$ cat src/rtl/seq_detect_arbiter_if.sv
// rtl/seq_detect_arbiter_if.sv - requester, detector and status signals of seq_detect_arbiter
interface seq_detect_arbiter_if #(
    parameter int N_REQ = 4
);
    logic [N_REQ-1:0]   req_valid;
    logic [4*N_REQ-1:0] req_data;
    logic [N_REQ-1:0]   req_last;
    logic [N_REQ-1:0]   req_ready;
    logic [3:0]         det_number;
    logic               det_valid;
    logic               det_clear;
    logic               det_pattern;
    logic [N_REQ-1:0]   match_valid;
    logic [2:0]         grant_id;
    logic               busy;

    modport master (
        input  req_valid, req_data, req_last, det_pattern,
        output req_ready, det_number, det_valid, det_clear, match_valid, grant_id, busy
    );

    modport slave (
        output req_valid, req_data, req_last, det_pattern,
        input  req_ready, det_number, det_valid, det_clear, match_valid, grant_id, busy
    );
endinterface

$ cat src/rtl/seq_detect_arbiter.sv
// rtl/seq_detect_arbiter.sv - round-robin burst arbiter sharing one sequence detector
// Optional per-grant nibble limit: SEQ_ARB_BURST_LIMIT_EN.
module seq_detect_arbiter #(
    parameter int N_REQ       = 4,
    parameter int DET_LATENCY = 1,
    parameter int MAX_BURST   = 16
) (
    input  logic                 clock,
    input  logic                 reset_n,
    seq_detect_arbiter_if.master bus
);
    typedef enum logic [1:0] {IDLE, CLEAR, STREAM, DRAIN} state_t;

    localparam int DW = $clog2(DET_LATENCY + 1);

    state_t                      state_q, state_d;
    logic [2:0]                  rr_ptr_q, rr_ptr_d;
    logic [2:0]                  grant_id_q, grant_id_d;
    logic [3:0]                  det_number_q, det_number_d;
    logic                        det_valid_q, det_valid_d;
    logic [DW-1:0]               drain_cnt_q, drain_cnt_d;
    logic [DET_LATENCY-1:0]      tag_v_q, tag_v_d;
    logic [DET_LATENCY-1:0][2:0] tag_id_q, tag_id_d;
    logic [N_REQ-1:0]            match_valid_q, match_valid_d;

    logic                        sel_valid, sel_last, accept, found, burst_end;
    logic [3:0]                  sel_data;
    logic [2:0]                  pick;
    logic [N_REQ-1:0]            ready;
    int                          best_dist;

`ifdef SEQ_ARB_BURST_LIMIT_EN
    localparam int BW = $clog2(MAX_BURST + 1);
    logic [BW-1:0] burst_cnt_q, burst_cnt_d;

    assign burst_end = (burst_cnt_q == BW'(MAX_BURST - 1));

    always_comb begin
        burst_cnt_d = burst_cnt_q;
        if (state_q == CLEAR) begin
            burst_cnt_d = '0;
        end else if (accept) begin
            burst_cnt_d = burst_cnt_q + BW'(1);
        end
    end

    always_ff @(posedge clock) begin
        if (!reset_n) begin
            burst_cnt_q <= '0;
        end else begin
            burst_cnt_q <= burst_cnt_d;
        end
    end
`else
    logic unused_max_burst;
    assign unused_max_burst = (MAX_BURST > 0);
    assign burst_end        = 1'b0;
`endif

    // Owner's lane, selected without a variable part-select on the bus vectors.
    always_comb begin
        sel_valid = 1'b0;
        sel_last  = 1'b0;
        sel_data  = '0;
        ready     = '0;
        for (int i = 0; i < N_REQ; i++) begin
            if (grant_id_q == 3'(i)) begin
                sel_valid = bus.req_valid[i];
                sel_last  = bus.req_last[i];
                sel_data  = bus.req_data[4*i +: 4];
                ready[i]  = (state_q == STREAM);
            end
        end
    end

    assign accept = (state_q == STREAM) && sel_valid;

    // Round-robin pick: smallest rotated distance from rr_ptr wins.
    always_comb begin
        best_dist = N_REQ;
        pick      = '0;
        for (int i = 0; i < N_REQ; i++) begin
            if (bus.req_valid[i] && (((i - int'(rr_ptr_q) + N_REQ) % N_REQ) < best_dist)) begin
                best_dist = (i - int'(rr_ptr_q) + N_REQ) % N_REQ;
                pick      = 3'(i);
            end
        end
        found = (best_dist < N_REQ);
    end

    always_comb begin
        state_d      = state_q;
        rr_ptr_d     = rr_ptr_q;
        grant_id_d   = grant_id_q;
        drain_cnt_d  = drain_cnt_q;
        det_valid_d  = accept;
        det_number_d = accept ? sel_data : det_number_q;
        unique case (state_q)
            IDLE: begin
                if (found) begin
                    grant_id_d = pick;
                    state_d    = CLEAR;
                end
            end
            CLEAR: state_d = STREAM;
            STREAM: begin
                if (accept && (sel_last || burst_end)) begin
                    state_d     = DRAIN;
                    drain_cnt_d = '0;
                end
            end
            DRAIN: begin
                if (drain_cnt_q == DW'(DET_LATENCY)) begin
                    state_d  = IDLE;
                    rr_ptr_d = (grant_id_q == 3'(N_REQ - 1)) ? 3'd0 : grant_id_q + 3'd1;
                end else begin
                    drain_cnt_d = drain_cnt_q + DW'(1);
                end
            end
            default: state_d = IDLE;
        endcase
    end

    // Tag each presented nibble with its owner so a late hit finds its way home.
    always_comb begin
        tag_v_d     = '0;
        tag_id_d    = '0;
        tag_v_d[0]  = det_valid_q;
        tag_id_d[0] = grant_id_q;
        for (int i = 1; i < DET_LATENCY; i++) begin
            tag_v_d[i]  = tag_v_q[i-1];
            tag_id_d[i] = tag_id_q[i-1];
        end
        match_valid_d = '0;
        for (int i = 0; i < N_REQ; i++) begin
            match_valid_d[i] = tag_v_q[DET_LATENCY-1] && bus.det_pattern &&
                               (tag_id_q[DET_LATENCY-1] == 3'(i));
        end
    end

    always_ff @(posedge clock) begin
        if (!reset_n) begin
            state_q       <= IDLE;
            rr_ptr_q      <= '0;
            grant_id_q    <= '0;
            det_number_q  <= '0;
            det_valid_q   <= 1'b0;
            drain_cnt_q   <= '0;
            tag_v_q       <= '0;
            tag_id_q      <= '0;
            match_valid_q <= '0;
        end else begin
            state_q       <= state_d;
            rr_ptr_q      <= rr_ptr_d;
            grant_id_q    <= grant_id_d;
            det_number_q  <= det_number_d;
            det_valid_q   <= det_valid_d;
            drain_cnt_q   <= drain_cnt_d;
            tag_v_q       <= tag_v_d;
            tag_id_q      <= tag_id_d;
            match_valid_q <= match_valid_d;
        end
    end

    assign bus.req_ready   = ready;
    assign bus.det_number  = det_number_q;
    assign bus.det_valid   = det_valid_q;
    assign bus.det_clear   = (state_q == CLEAR);
    assign bus.match_valid = match_valid_q;
    assign bus.grant_id    = grant_id_q;
    assign bus.busy        = (state_q != IDLE);
endmodule

$ cat src/flat_wrapper.sv
// flat-port wrapper written by rule: the top's interface ports become plain ports
module seq_detect_arbiter_flat 
#(
    parameter int N_REQ       = 4,
    parameter int DET_LATENCY = 1,
    parameter int MAX_BURST   = 16
)
  (clock, reset_n, bus_req_valid, bus_req_data, bus_req_last, bus_det_pattern, bus_req_ready, bus_det_number, bus_det_valid, bus_det_clear, bus_match_valid, bus_grant_id, bus_busy);
  seq_detect_arbiter_if #(.N_REQ(N_REQ)) bus_i ();
  input  logic clock;
  input  logic reset_n;
  input wire logic [$bits(bus_i.req_valid)-1:0] bus_req_valid;
  input wire logic [$bits(bus_i.req_data)-1:0] bus_req_data;
  input wire logic [$bits(bus_i.req_last)-1:0] bus_req_last;
  input wire logic [$bits(bus_i.det_pattern)-1:0] bus_det_pattern;
  output wire logic [$bits(bus_i.req_ready)-1:0] bus_req_ready;
  output wire logic [$bits(bus_i.det_number)-1:0] bus_det_number;
  output wire logic [$bits(bus_i.det_valid)-1:0] bus_det_valid;
  output wire logic [$bits(bus_i.det_clear)-1:0] bus_det_clear;
  output wire logic [$bits(bus_i.match_valid)-1:0] bus_match_valid;
  output wire logic [$bits(bus_i.grant_id)-1:0] bus_grant_id;
  output wire logic [$bits(bus_i.busy)-1:0] bus_busy;
  assign bus_i.req_valid = bus_req_valid;
  assign bus_i.req_data = bus_req_data;
  assign bus_i.req_last = bus_req_last;
  assign bus_i.det_pattern = bus_det_pattern;
  assign bus_req_ready = bus_i.req_ready;
  assign bus_det_number = bus_i.det_number;
  assign bus_det_valid = bus_i.det_valid;
  assign bus_det_clear = bus_i.det_clear;
  assign bus_match_valid = bus_i.match_valid;
  assign bus_grant_id = bus_i.grant_id;
  assign bus_busy = bus_i.busy;
  seq_detect_arbiter #(.N_REQ(N_REQ), .DET_LATENCY(DET_LATENCY), .MAX_BURST(MAX_BURST)) u_core (.clock(clock), .reset_n(reset_n), .bus(bus_i));
endmodule
$ cat config.mk
export PLATFORM = ihp-sg13g2
export DESIGN_NAME = seq_detect_arbiter_flat
export DESIGN_NICKNAME = d
export VERILOG_FILES = /design/src/rtl/seq_detect_arbiter_if.sv /design/src/rtl/seq_detect_arbiter.sv /design/src/flat_wrapper.sv
export SDC_FILE = /design/constraint.sdc
export NUM_CORES = 1
export LEC_CHECK = 0
export BUFFER_PORTS_ARGS = -buffer_cell sg13g2_buf_2
export CAP_MARGIN = 20
export CORE_UTILIZATION = 35
export DETAILED_ROUTE_END_ITERATION = 12
export GPL_TIMING_DRIVEN = 0
export SLEW_MARGIN = 30
export SYNTH_ARGS = -nofsm -noshare
export SYNTH_HDL_FRONTEND = slang
export SYNTH_SLANG_ARGS = --single-unit
$ cat constraint.sdc
create_clock -name clock -period 1 [get_ports clock]
set_input_delay 0 -clock clock [delete_from_list [all_inputs] [get_ports clock]]
set_output_delay 0 -clock clock [all_outputs]
set_load 0.05 [all_outputs]
==> metrics.txt, run 1 <==
Reg2Reg Depth 6; Vias just over 1000; leakage 177 nW; fill cell count between 300 and 400; CP arrival 1040 ps; Clock transition at path regs around 40 ps; hold path cells 3; reg2reg end u_core.state_q[0]; DRC 0; Yosys top cell by area dfrbpq_1; Iteration-0 DRC Markers between 70 and 80; Placed Instance Area 2590 um2; DP Cell Count ~180; first drt pass iteration count 4; setup TNS 0 ps; most used flip-flop cell after synthesis dfrbpq_1; initial antenna violation count 0; reg2reg start u_core.bus.grant_id[1]; Detailed Place HPWL roughly 3500 um; vias in the first global route between 1000 and 1500; synthesized area slightly above 2000 um2; worst-skew pair later-pin latency approximately 190 ps; MaxCap Viol Count 0; Post-Syn Instances ~120; final WL around 4400 um; FF/Latch Area 936 um2; CP required 1050 ps; Setup violations, final 0; Die Span Y approximately 110 um; largest net degree at the start of global routing 9; Synth Register Bits 19; via/cell ratio between 5 and 6; crit path kind flip-flop to flip-flop; max_slew headroom 0.899; most common cell in the netlist dfrbpq_1; startpoint class of the critical path flip-flop; core area between 5000 and 6000 um2; max-fanout violation count 0; max frequency around 1000 MHz; PnR worst setup slack 14.0 ps; fin crit period roughly 990 ps; GRT overflow 0; Crit Path Max Fanout 8; ant diodes 0; endpoints failing hold 0; Core Rows 19; Slew @ Worst Pin roughly 250 ps; WL Metal2 roughly 2100 um; post-synth top area share 0.460; CTS root buf buf_4; Hold Path Class input pin to flip-flop; IO buf count 42; WHS between 6 and 7 ps; Initial Util 0.374; sequential share of the synthesized area 0.460; H-tree levels 2; share of cells above drive strength 1 0.364; synth top area cells dfrbpq_1, mux4_1, a21oi_1; part of the cycle the worst path needs 0.986; die area 12300 um2; Worst setup EP type flip-flop; Final Slew Violations 0; Metal3 wire len ~2100 um; IO Pins 45; ANT nets after route 0; DR WL/cell 22.3 um; Clock Sink Count 19; Area Growth Syn to Fin 43.3%; global-route wire length before repair between 7000 and 8000 um; Routed Metal4 length around 180 um; FF-to-FF setup slack roughly 14 ps; Total GRT Usage 0.0525; Placer Congestion slightly above 0.6; TritonCTS buffer count 5; CTS Buffer Depth 2; PD cells around 700 nW/um2; worst slack, placed -200 ps; multi-input logic area around 940 um2; Netlist cell types 29; Worst VDD drop ~5.4 mV; Nets ~220; Post-Syn Area per Cell 17.6 um2; hold path start bus_det_pattern; RSZ-0062 raised after global routing true; Worst Hold End u_core.bus.match_valid[1]; Cell Count, Final, Fillers Out 198; status completed; final instance area roughly 2900 um2; top post-synthesis cells by count dfrbpq_1, nor2_1, a21oi_1; n_taps 0; worst clock skew between 3 and 4 ps; count of yosys warnings during synthesis 1; die extent in x 111 um; CTS tree built
-- power by group --
part | internal (mW) | switching, mW | total [mW]
Combinational | 0.277 | 0.255 | 0.532
Clock | 0.209 | 0.170 | 0.380
Sequential | 1.09 | 0.0223 | 1.11
-- layout make-up --
type | count | area share
multi-input combinational | 79 | 0.325
sequential | 19 | 0.323
timing repair buffer | 57 | 0.211
tie | 20 | 0.0501
buffer | 6 | 0.0419
clock buffer | 7 | 0.0300
inverter | 9 | 0.0169
clock inverter | 1 | 0.00188
-- how the worst max path moves through the flow --
stage,start,endpoint,slack (ps),cells after the start
after global routing,u_core.bus.grant_id[1],u_core.state_q[0],-50,6
after floorplan,u_core.bus.grant_id[1],u_core.state_q[0],40,5
after CTS,u_core.bus.grant_id[1],u_core.state_q[0],4,6
after global placement,u_core.bus.grant_id[1],u_core.state_q[0],60,5
final,u_core.bus.grant_id[1],u_core.state_q[0],10,6
after detailed placement,u_core.bus.grant_id[1],u_core.state_q[0],-200,6
-- critical path, stage by stage (launching register included) --
cell,delay (ps)
dfrbpq_2,210
buf_16,80
buf_16,70
mux2_1,140
nand4_1,140
and2_1,100
a221oi_1,110
-- flip-flops by register name, summed over array words and instances, names as in the netlist --
signal / count
u_core.state_q: 2
u_core.bus.match_valid: 4
u_core.tag_v_q: 1
u_core.bus.det_valid: 1
u_core.bus.grant_id: 2
u_core.rr_ptr_q: 2
u_core.drain_cnt_q: 1
u_core.tag_id_q: 2
u_core.bus.det_number: 4
-- logic make-up after synthesis --
group,Yosys count,synth area share
simple gates,47,0.214
compound gates,23,0.113
flops,19,0.460
buf+inv,15,0.0843
mux,8,0.114
other cells,2,0.00717
xor+xnor,1,0.00717
-- routing by layer --
| metal | part of all wire | track usage |
|---|---|---|
| Metal5 | 0 | 0 |
| Metal4 | 0.040 | 0 |
| Metal3 | 0.48 | 0.0859 |
| Metal2 | 0.48 | 0.130 |
-- stage by stage --
stage	power, mW	utilization
floorplan	1.45	-
global placement	1.56	0.470
detailed placement	1.58	0.478
CTS	1.99	0.511
global route	2.12	0.536
finish	2.03	0.536
-- cell usage in the layout (no fill, tap or decap), drive strengths merged, types with 2 or more instances in the layout --
master,n
a21oi,11
nor2b,3
nor2,12
and3,4
mux2,4
tiehi,19
nand3,8
or2,3
nand2b,4
dfrbpq,19
o21ai,8
a221oi,3
inv,10
and2,3
nor3,4
nand4,2
nand3b,2
mux4,4
buf,69
-- repair_timing --
item                       in CTS  in global routing
gates resized for setup        14                 12
setup endpoints to repair      12                 12
hold endpoints to repair        1                  0
pin swaps                       4                  5
setup buffers                   2                  6
hold buffers                    1                  0
Note: power is estimated with default switching activity, not from simulation.
==> inputs of run 2 (changes only) <==
Settings changed: SETUP_SLACK_MARGIN set to 0.1.
==> run 2 against run 1 <==
  * The flow now finishes with violations (setup timing)
  * Sequential power about the same
  * Highest routed layer unchanged
  * Maximum frequency is 2.1% lower
  * Clock power is essentially flat
  * Combinational power increased by 8.1%
  * Clock skew grew 1.4 ps
==> metrics.txt, run 2 (same netlist as run 1, synthesis figures left out) <==
status finished, violations left; violated checks setup timing; Final Slew Violations 0; GRT overflow 0; Setup violations, final 1; first drt pass iteration count 4; H-tree levels 2; Crit Path Max Fanout 5; WL Metal2 ~2400 um; CP required 1050 ps; CP cell instances buf_16 > buf_16 > mux2_1 > nand4_1 > and2_1 > a221oi_1; CTS tree built; via/cell ratio ~5.1; crit path kind flip-flop to flip-flop; max-fanout violation count 0; Total GRT Usage 0.0513; Clock transition at path regs 40 ps; Design Power between 2 and 2.5 mW; max frequency 993 MHz; Metal3 wire len a little under 2000 um; initial antenna violation count 0; global-route wire length before repair 6830 um; setup TNS -7.18 ps; core area between 5000 and 6000 um2; largest net degree at the start of global routing 9; leading cell type in the layout, fill and taps excluded buf_2; clock power share 0.185; Worst VDD drop 6.77 mV; cell repeated most along the worst path buf_16; DRC 0; most frequent cells in the layout buf_2, tiehi, dfrbpq_1, buf_1, a21oi_1; DP Cell Count 181; share of cells above drive strength 1 0.377; PnR worst setup slack -7.18 ps; Vias just over 1000; leakage 172 nW; max_slew headroom 0.899; RSZ-0062 raised after global routing true; Nets 225; PD cells between 600 and 700 nW/um2; Hold Path Class input pin to flip-flop; Core Rows 19; MaxCap Viol Count 0; Sw Share 0.220; final WL 4370 um; part of the cycle the worst path needs 1.01; combinational group share of total power 0.277; n_taps 0; CP arrival ~1100 ps; Die Span Y 111 um; ANT nets after route 0; IO Pins between 40 and 50; Detailed Place HPWL 3560 um; Routed Metal4 length 49 um; Area Growth Syn to Fin 48.2%; DR WL/cell ~22 um; Cell Count, Final, Fillers Out 199; startpoint class of the critical path flip-flop; Slew @ Worst Pin ~250 ps; endpoints failing hold 0; Sequential Power Share 0.538; P_sw around 0.46 mW; IO buf count 42; die area between 10000 and 15000 um2; Power Internal about 1.6 mW; die extent in x 111 um; Worst setup EP type flip-flop; Initial Util 0.374; CTS Buffer Depth 2; Placer Congestion 0.631; CTS root buf buf_4; fin crit period 1010 ps; Clock Sink Count 19; TritonCTS buffer count 5; Final Util 0.554; CP max stage delay roughly 210 ps; ant diodes 0; slowest library cell on the worst path dfrbpq_2; Iteration-0 DRC Markers 54; worst clock skew approximately 4.8 ps; vias in the first global route 1102; worst-skew pair later-pin latency 190 ps
## run 2: cell count changes in the layout (fill, tap and decap cells not counted)
cell	change
dfrbpq_1	-1
buf_16	+2
buf_8	+2
dfrbpq_2	+1
or2_1	-1
or2_2	+1
buf_4	-3
## run 2: power by group through the flow
| stage | logic (mW) | registers, mW | clock network (mW) |
|---|---|---|---|
| 2_1_floorplan | 0.292 | 1.16 | 0 |
| 3_3_place_gp | 0.436 | 1.13 | 0 |
| 3_5_place_dp | 0.455 | 1.13 | 0 |
| 4_1_cts | 0.539 | 1.11 | 0.400 |
| 5_1_grt | 0.613 | 1.12 | 0.429 |
| 6_report | 0.575 | 1.12 | 0.383 |
## run 2: layout make-up
type	count	area [um2]
fill	308	2410
multi-input combinational	79	945
sequential	19	938
timing repair buffer	58	697
tie	20	145
buffer	6	131
clock buffer	7	87.1
inverter	9	49.0
clock inverter	1	5.44
## run 2: routing by layer
metal   track usage  share of wire  up-vias
Metal5            0              0        -
Metal4            0          0.011        0
Metal3       0.0821           0.45        8
Metal2        0.129           0.54      425
Metal1            -              -      574
## run 2: what timing repair did
action	CTS	global route
hold buffers	1	0
pin swaps	4	10
cloned	0	0
setup buffers	6	3
resized for setup	25	7
endpoints found under the hold margin	1	0
endpoints found under the setup margin	15	12
## run 2: worst max-delay path: cells and delay by family, from the launching register on
kind | cells | cell delay, ps
DFF | 1 | 210
buffers and inverters | 2 | 150
and+or+nand+nor | 2 | 260
AOI/OAI and AO/OA | 1 | 110
muxes | 1 | 140
## run 2: final timing paths
| check | slack (ps) | end | depth (start not counted) | from |
|---|---|---|---|---|
| min | 10 | u_core.bus.match_valid[0] | 3 | bus_det_pattern |
| min reg2reg | 280 | u_core.bus.match_valid[0] | 1 | u_core.tag_id_q[0] |
| max | -7 | u_core.state_q[0] | 6 | u_core.bus.grant_id[1] |
| max reg2reg | -7 | u_core.state_q[0] | 6 | u_core.bus.grant_id[1] |
## run 2: metrics by stage
stage / cell area (um2) / hold WS, ps / setup WS [ps]
final: 3000 / 12.1 / -7.18
after floorplan: 2170 / 117 / 64.4
after CTS: 2910 / 7.81 / 14.6
after global placement: 2550 / 197 / 83.3
after detailed placement: 2590 / 176 / -205
after global routing: 3000 / 17.1 / -45.8
==> inputs of run 3 (changes only) <==
Clock period 1 ns to 1.2 ns, I/O delays scaled along.
==> run 3 against run 2 <==
  * The flow now finishes without violations
  * Setup slack improved by 160 ps
  * Total power down 22%
  * Clock-buffer cell count is 2 lower
  * Critical path type unchanged
==> metrics.txt, run 3 (same netlist as run 1, synthesis figures left out) <==
WHS 7.90 ps; Worst path top cell family by delay simple AND/OR/NAND/NOR gates; initial antenna violation count 0; final WL 4330 um; Slew @ Worst Pin approximately 260 ps; CTS Buffer Depth 2; GRT overflow 0; Reg2Reg Depth 6; vias in the first global route 1031; global-route wire length before repair ~6700 um; largest net degree at the start of global routing 9; Setup violations, final 0; DRC 0; worst clock skew about 5.5 ps; CTS tree built; status completed; die extent in x 111 um; IO buf count 42; CTS root buf buf_4; core area 5410 um2; RSZ-0062 raised after global routing false; leading cell type in the layout, fill and taps excluded buf_2; H-tree levels 2; setup TNS 0 ps; startpoint class of the critical path flip-flop; ANT nets after route 0; fill cell count ~320; CP cell instances buf_16 > buf_4 > mux2_1 > nand4_1 > and2_1 > a221oi_1; DR WL/cell approximately 23 um; via/cell ratio 5.32; Final Slew Violations 0; leakage between 150 and 200 nW; Total GRT Usage 0.0511; Crit Path Max Fanout 8; n_taps 0; Worst VDD drop 3.36 mV; first drt pass iteration count 4; die area ~12000 um2; max-fanout violation count 0; Core Rows 19; hold path start bus_det_pattern; most frequent cells in the layout buf_2, tiehi, dfrbpq_1, nor2_1, a21oi_1; multi-input logic area between 900 and 1000 um2; reg2reg end u_core.state_q[0]; MaxCap Viol Count 0; IO Pins between 40 and 50; Die Span Y 111 um; Metal4 Usage GRT 0; FF-to-FF setup slack around 150 ps; FF/Latch Area approximately 930 um2; ant diodes 0; Clock Sink Count 19; share of cells above drive strength 1 0.333; Vias around 1000; part of the cycle the worst path needs 0.875; max frequency 953 MHz; Initial Util 0.374; slowest library cell on the worst path dfrbpq_2; fin crit period between 1000 and 1500 ps; hold path cells 3; endpoints failing hold 0; Hold Path Class input pin to flip-flop; TritonCTS buffer count 5; Worst setup EP type flip-flop; Nets 220; Clock transition at path regs about 40 ps; GRT Metal3 Usage 0.0830; reg2reg start u_core.bus.grant_id[1]; crit path kind flip-flop to flip-flop; Iteration-0 DRC Markers slightly above 100; worst-skew pair later-pin latency ~190 ps; Detailed Place HPWL 3560 um; layer carrying the most global-route usage Metal2; Placer Congestion between 0.5 and 0.6; Worst Hold End u_core.bus.match_valid[1]; PD cells around 590 nW/um2; Area Growth Syn to Fin 35.1%; crit path buf inv count 2; CP required approximately 1300 ps; grt Metal2 use 0.127; max_slew headroom 0.898; CP max stage delay 210 ps; CP arrival roughly 1100 ps
==> run 3: cell type report <==
cell class                 instances  area share
buffer                             6      0.0445
timing repair buffer              53       0.181
clock inverter                     1     0.00199
inverter                           9      0.0186
clock buffer                       5      0.0266
sequential                        19       0.342
tie                               20      0.0531
multi-input combinational         79       0.332
==> run 3: through the flow <==
stage	total power [mW]	area, um2	std cells	utilization	worst slack, ps
floorplan	1.21	2150	133	-	105
global placement	1.30	2530	175	0.468	216
detailed placement	1.31	2580	181	0.476	-35.5
CTS	1.62	2680	188	0.495	91.2
global route	1.69	2730	192	0.505	87.5
finish	1.62	2730	192	0.505	150
==> run 3: routing by layer <==
| metal | vias up | wire [um] |
|---|---|---|
| Metal5 | - | 0 |
| Metal4 | 0 | 140 |
| Metal3 | 29 | 1950 |
| Metal2 | 433 | 2240 |
| Metal1 | 560 | - |
==> run 3: repair_timing <==
action,in CTS,in global routing
hold buffers,1,0
endpoints found under the hold margin,1,0
cloned,0,0
pin swaps,0,3
resized for setup,3,7
setup buffers,0,4
setup endpoints to repair,8,9
==> run 3: worst reg2reg max path: stages (launching register included) <==
cell	delay, ps
dfrbpq_2	210
buf_16	80
buf_4	100
mux2_1	140
nand4_1	140
and2_1	120
a221oi_1	110
==> run 3: power by group <==
| group | switching (mW) | internal (mW) |
|---|---|---|
| clock network | 0.143 | 0.156 |
| registers | 0.0188 | 0.909 |
| logic | 0.198 | 0.194 |
| total | 0.360 | 1.26 |
==> run 3: worst max-delay path by stage <==
stage / end / depth (start not counted) / slack [ps] / from
floorplan: bus_req_ready[2] / 3 / 110 / u_core.bus.grant_id[1]
global placement: u_core.state_q[0] / 5 / 220 / u_core.bus.grant_id[1]
detailed placement: u_core.state_q[0] / 6 / -40 / u_core.bus.grant_id[1]
CTS: u_core.state_q[0] / 6 / 90 / u_core.bus.grant_id[1]
global route: u_core.bus.det_number[0] / 7 / 90 / u_core.state_q[1]
finish: u_core.state_q[0] / 6 / 150 / u_core.bus.grant_id[1]
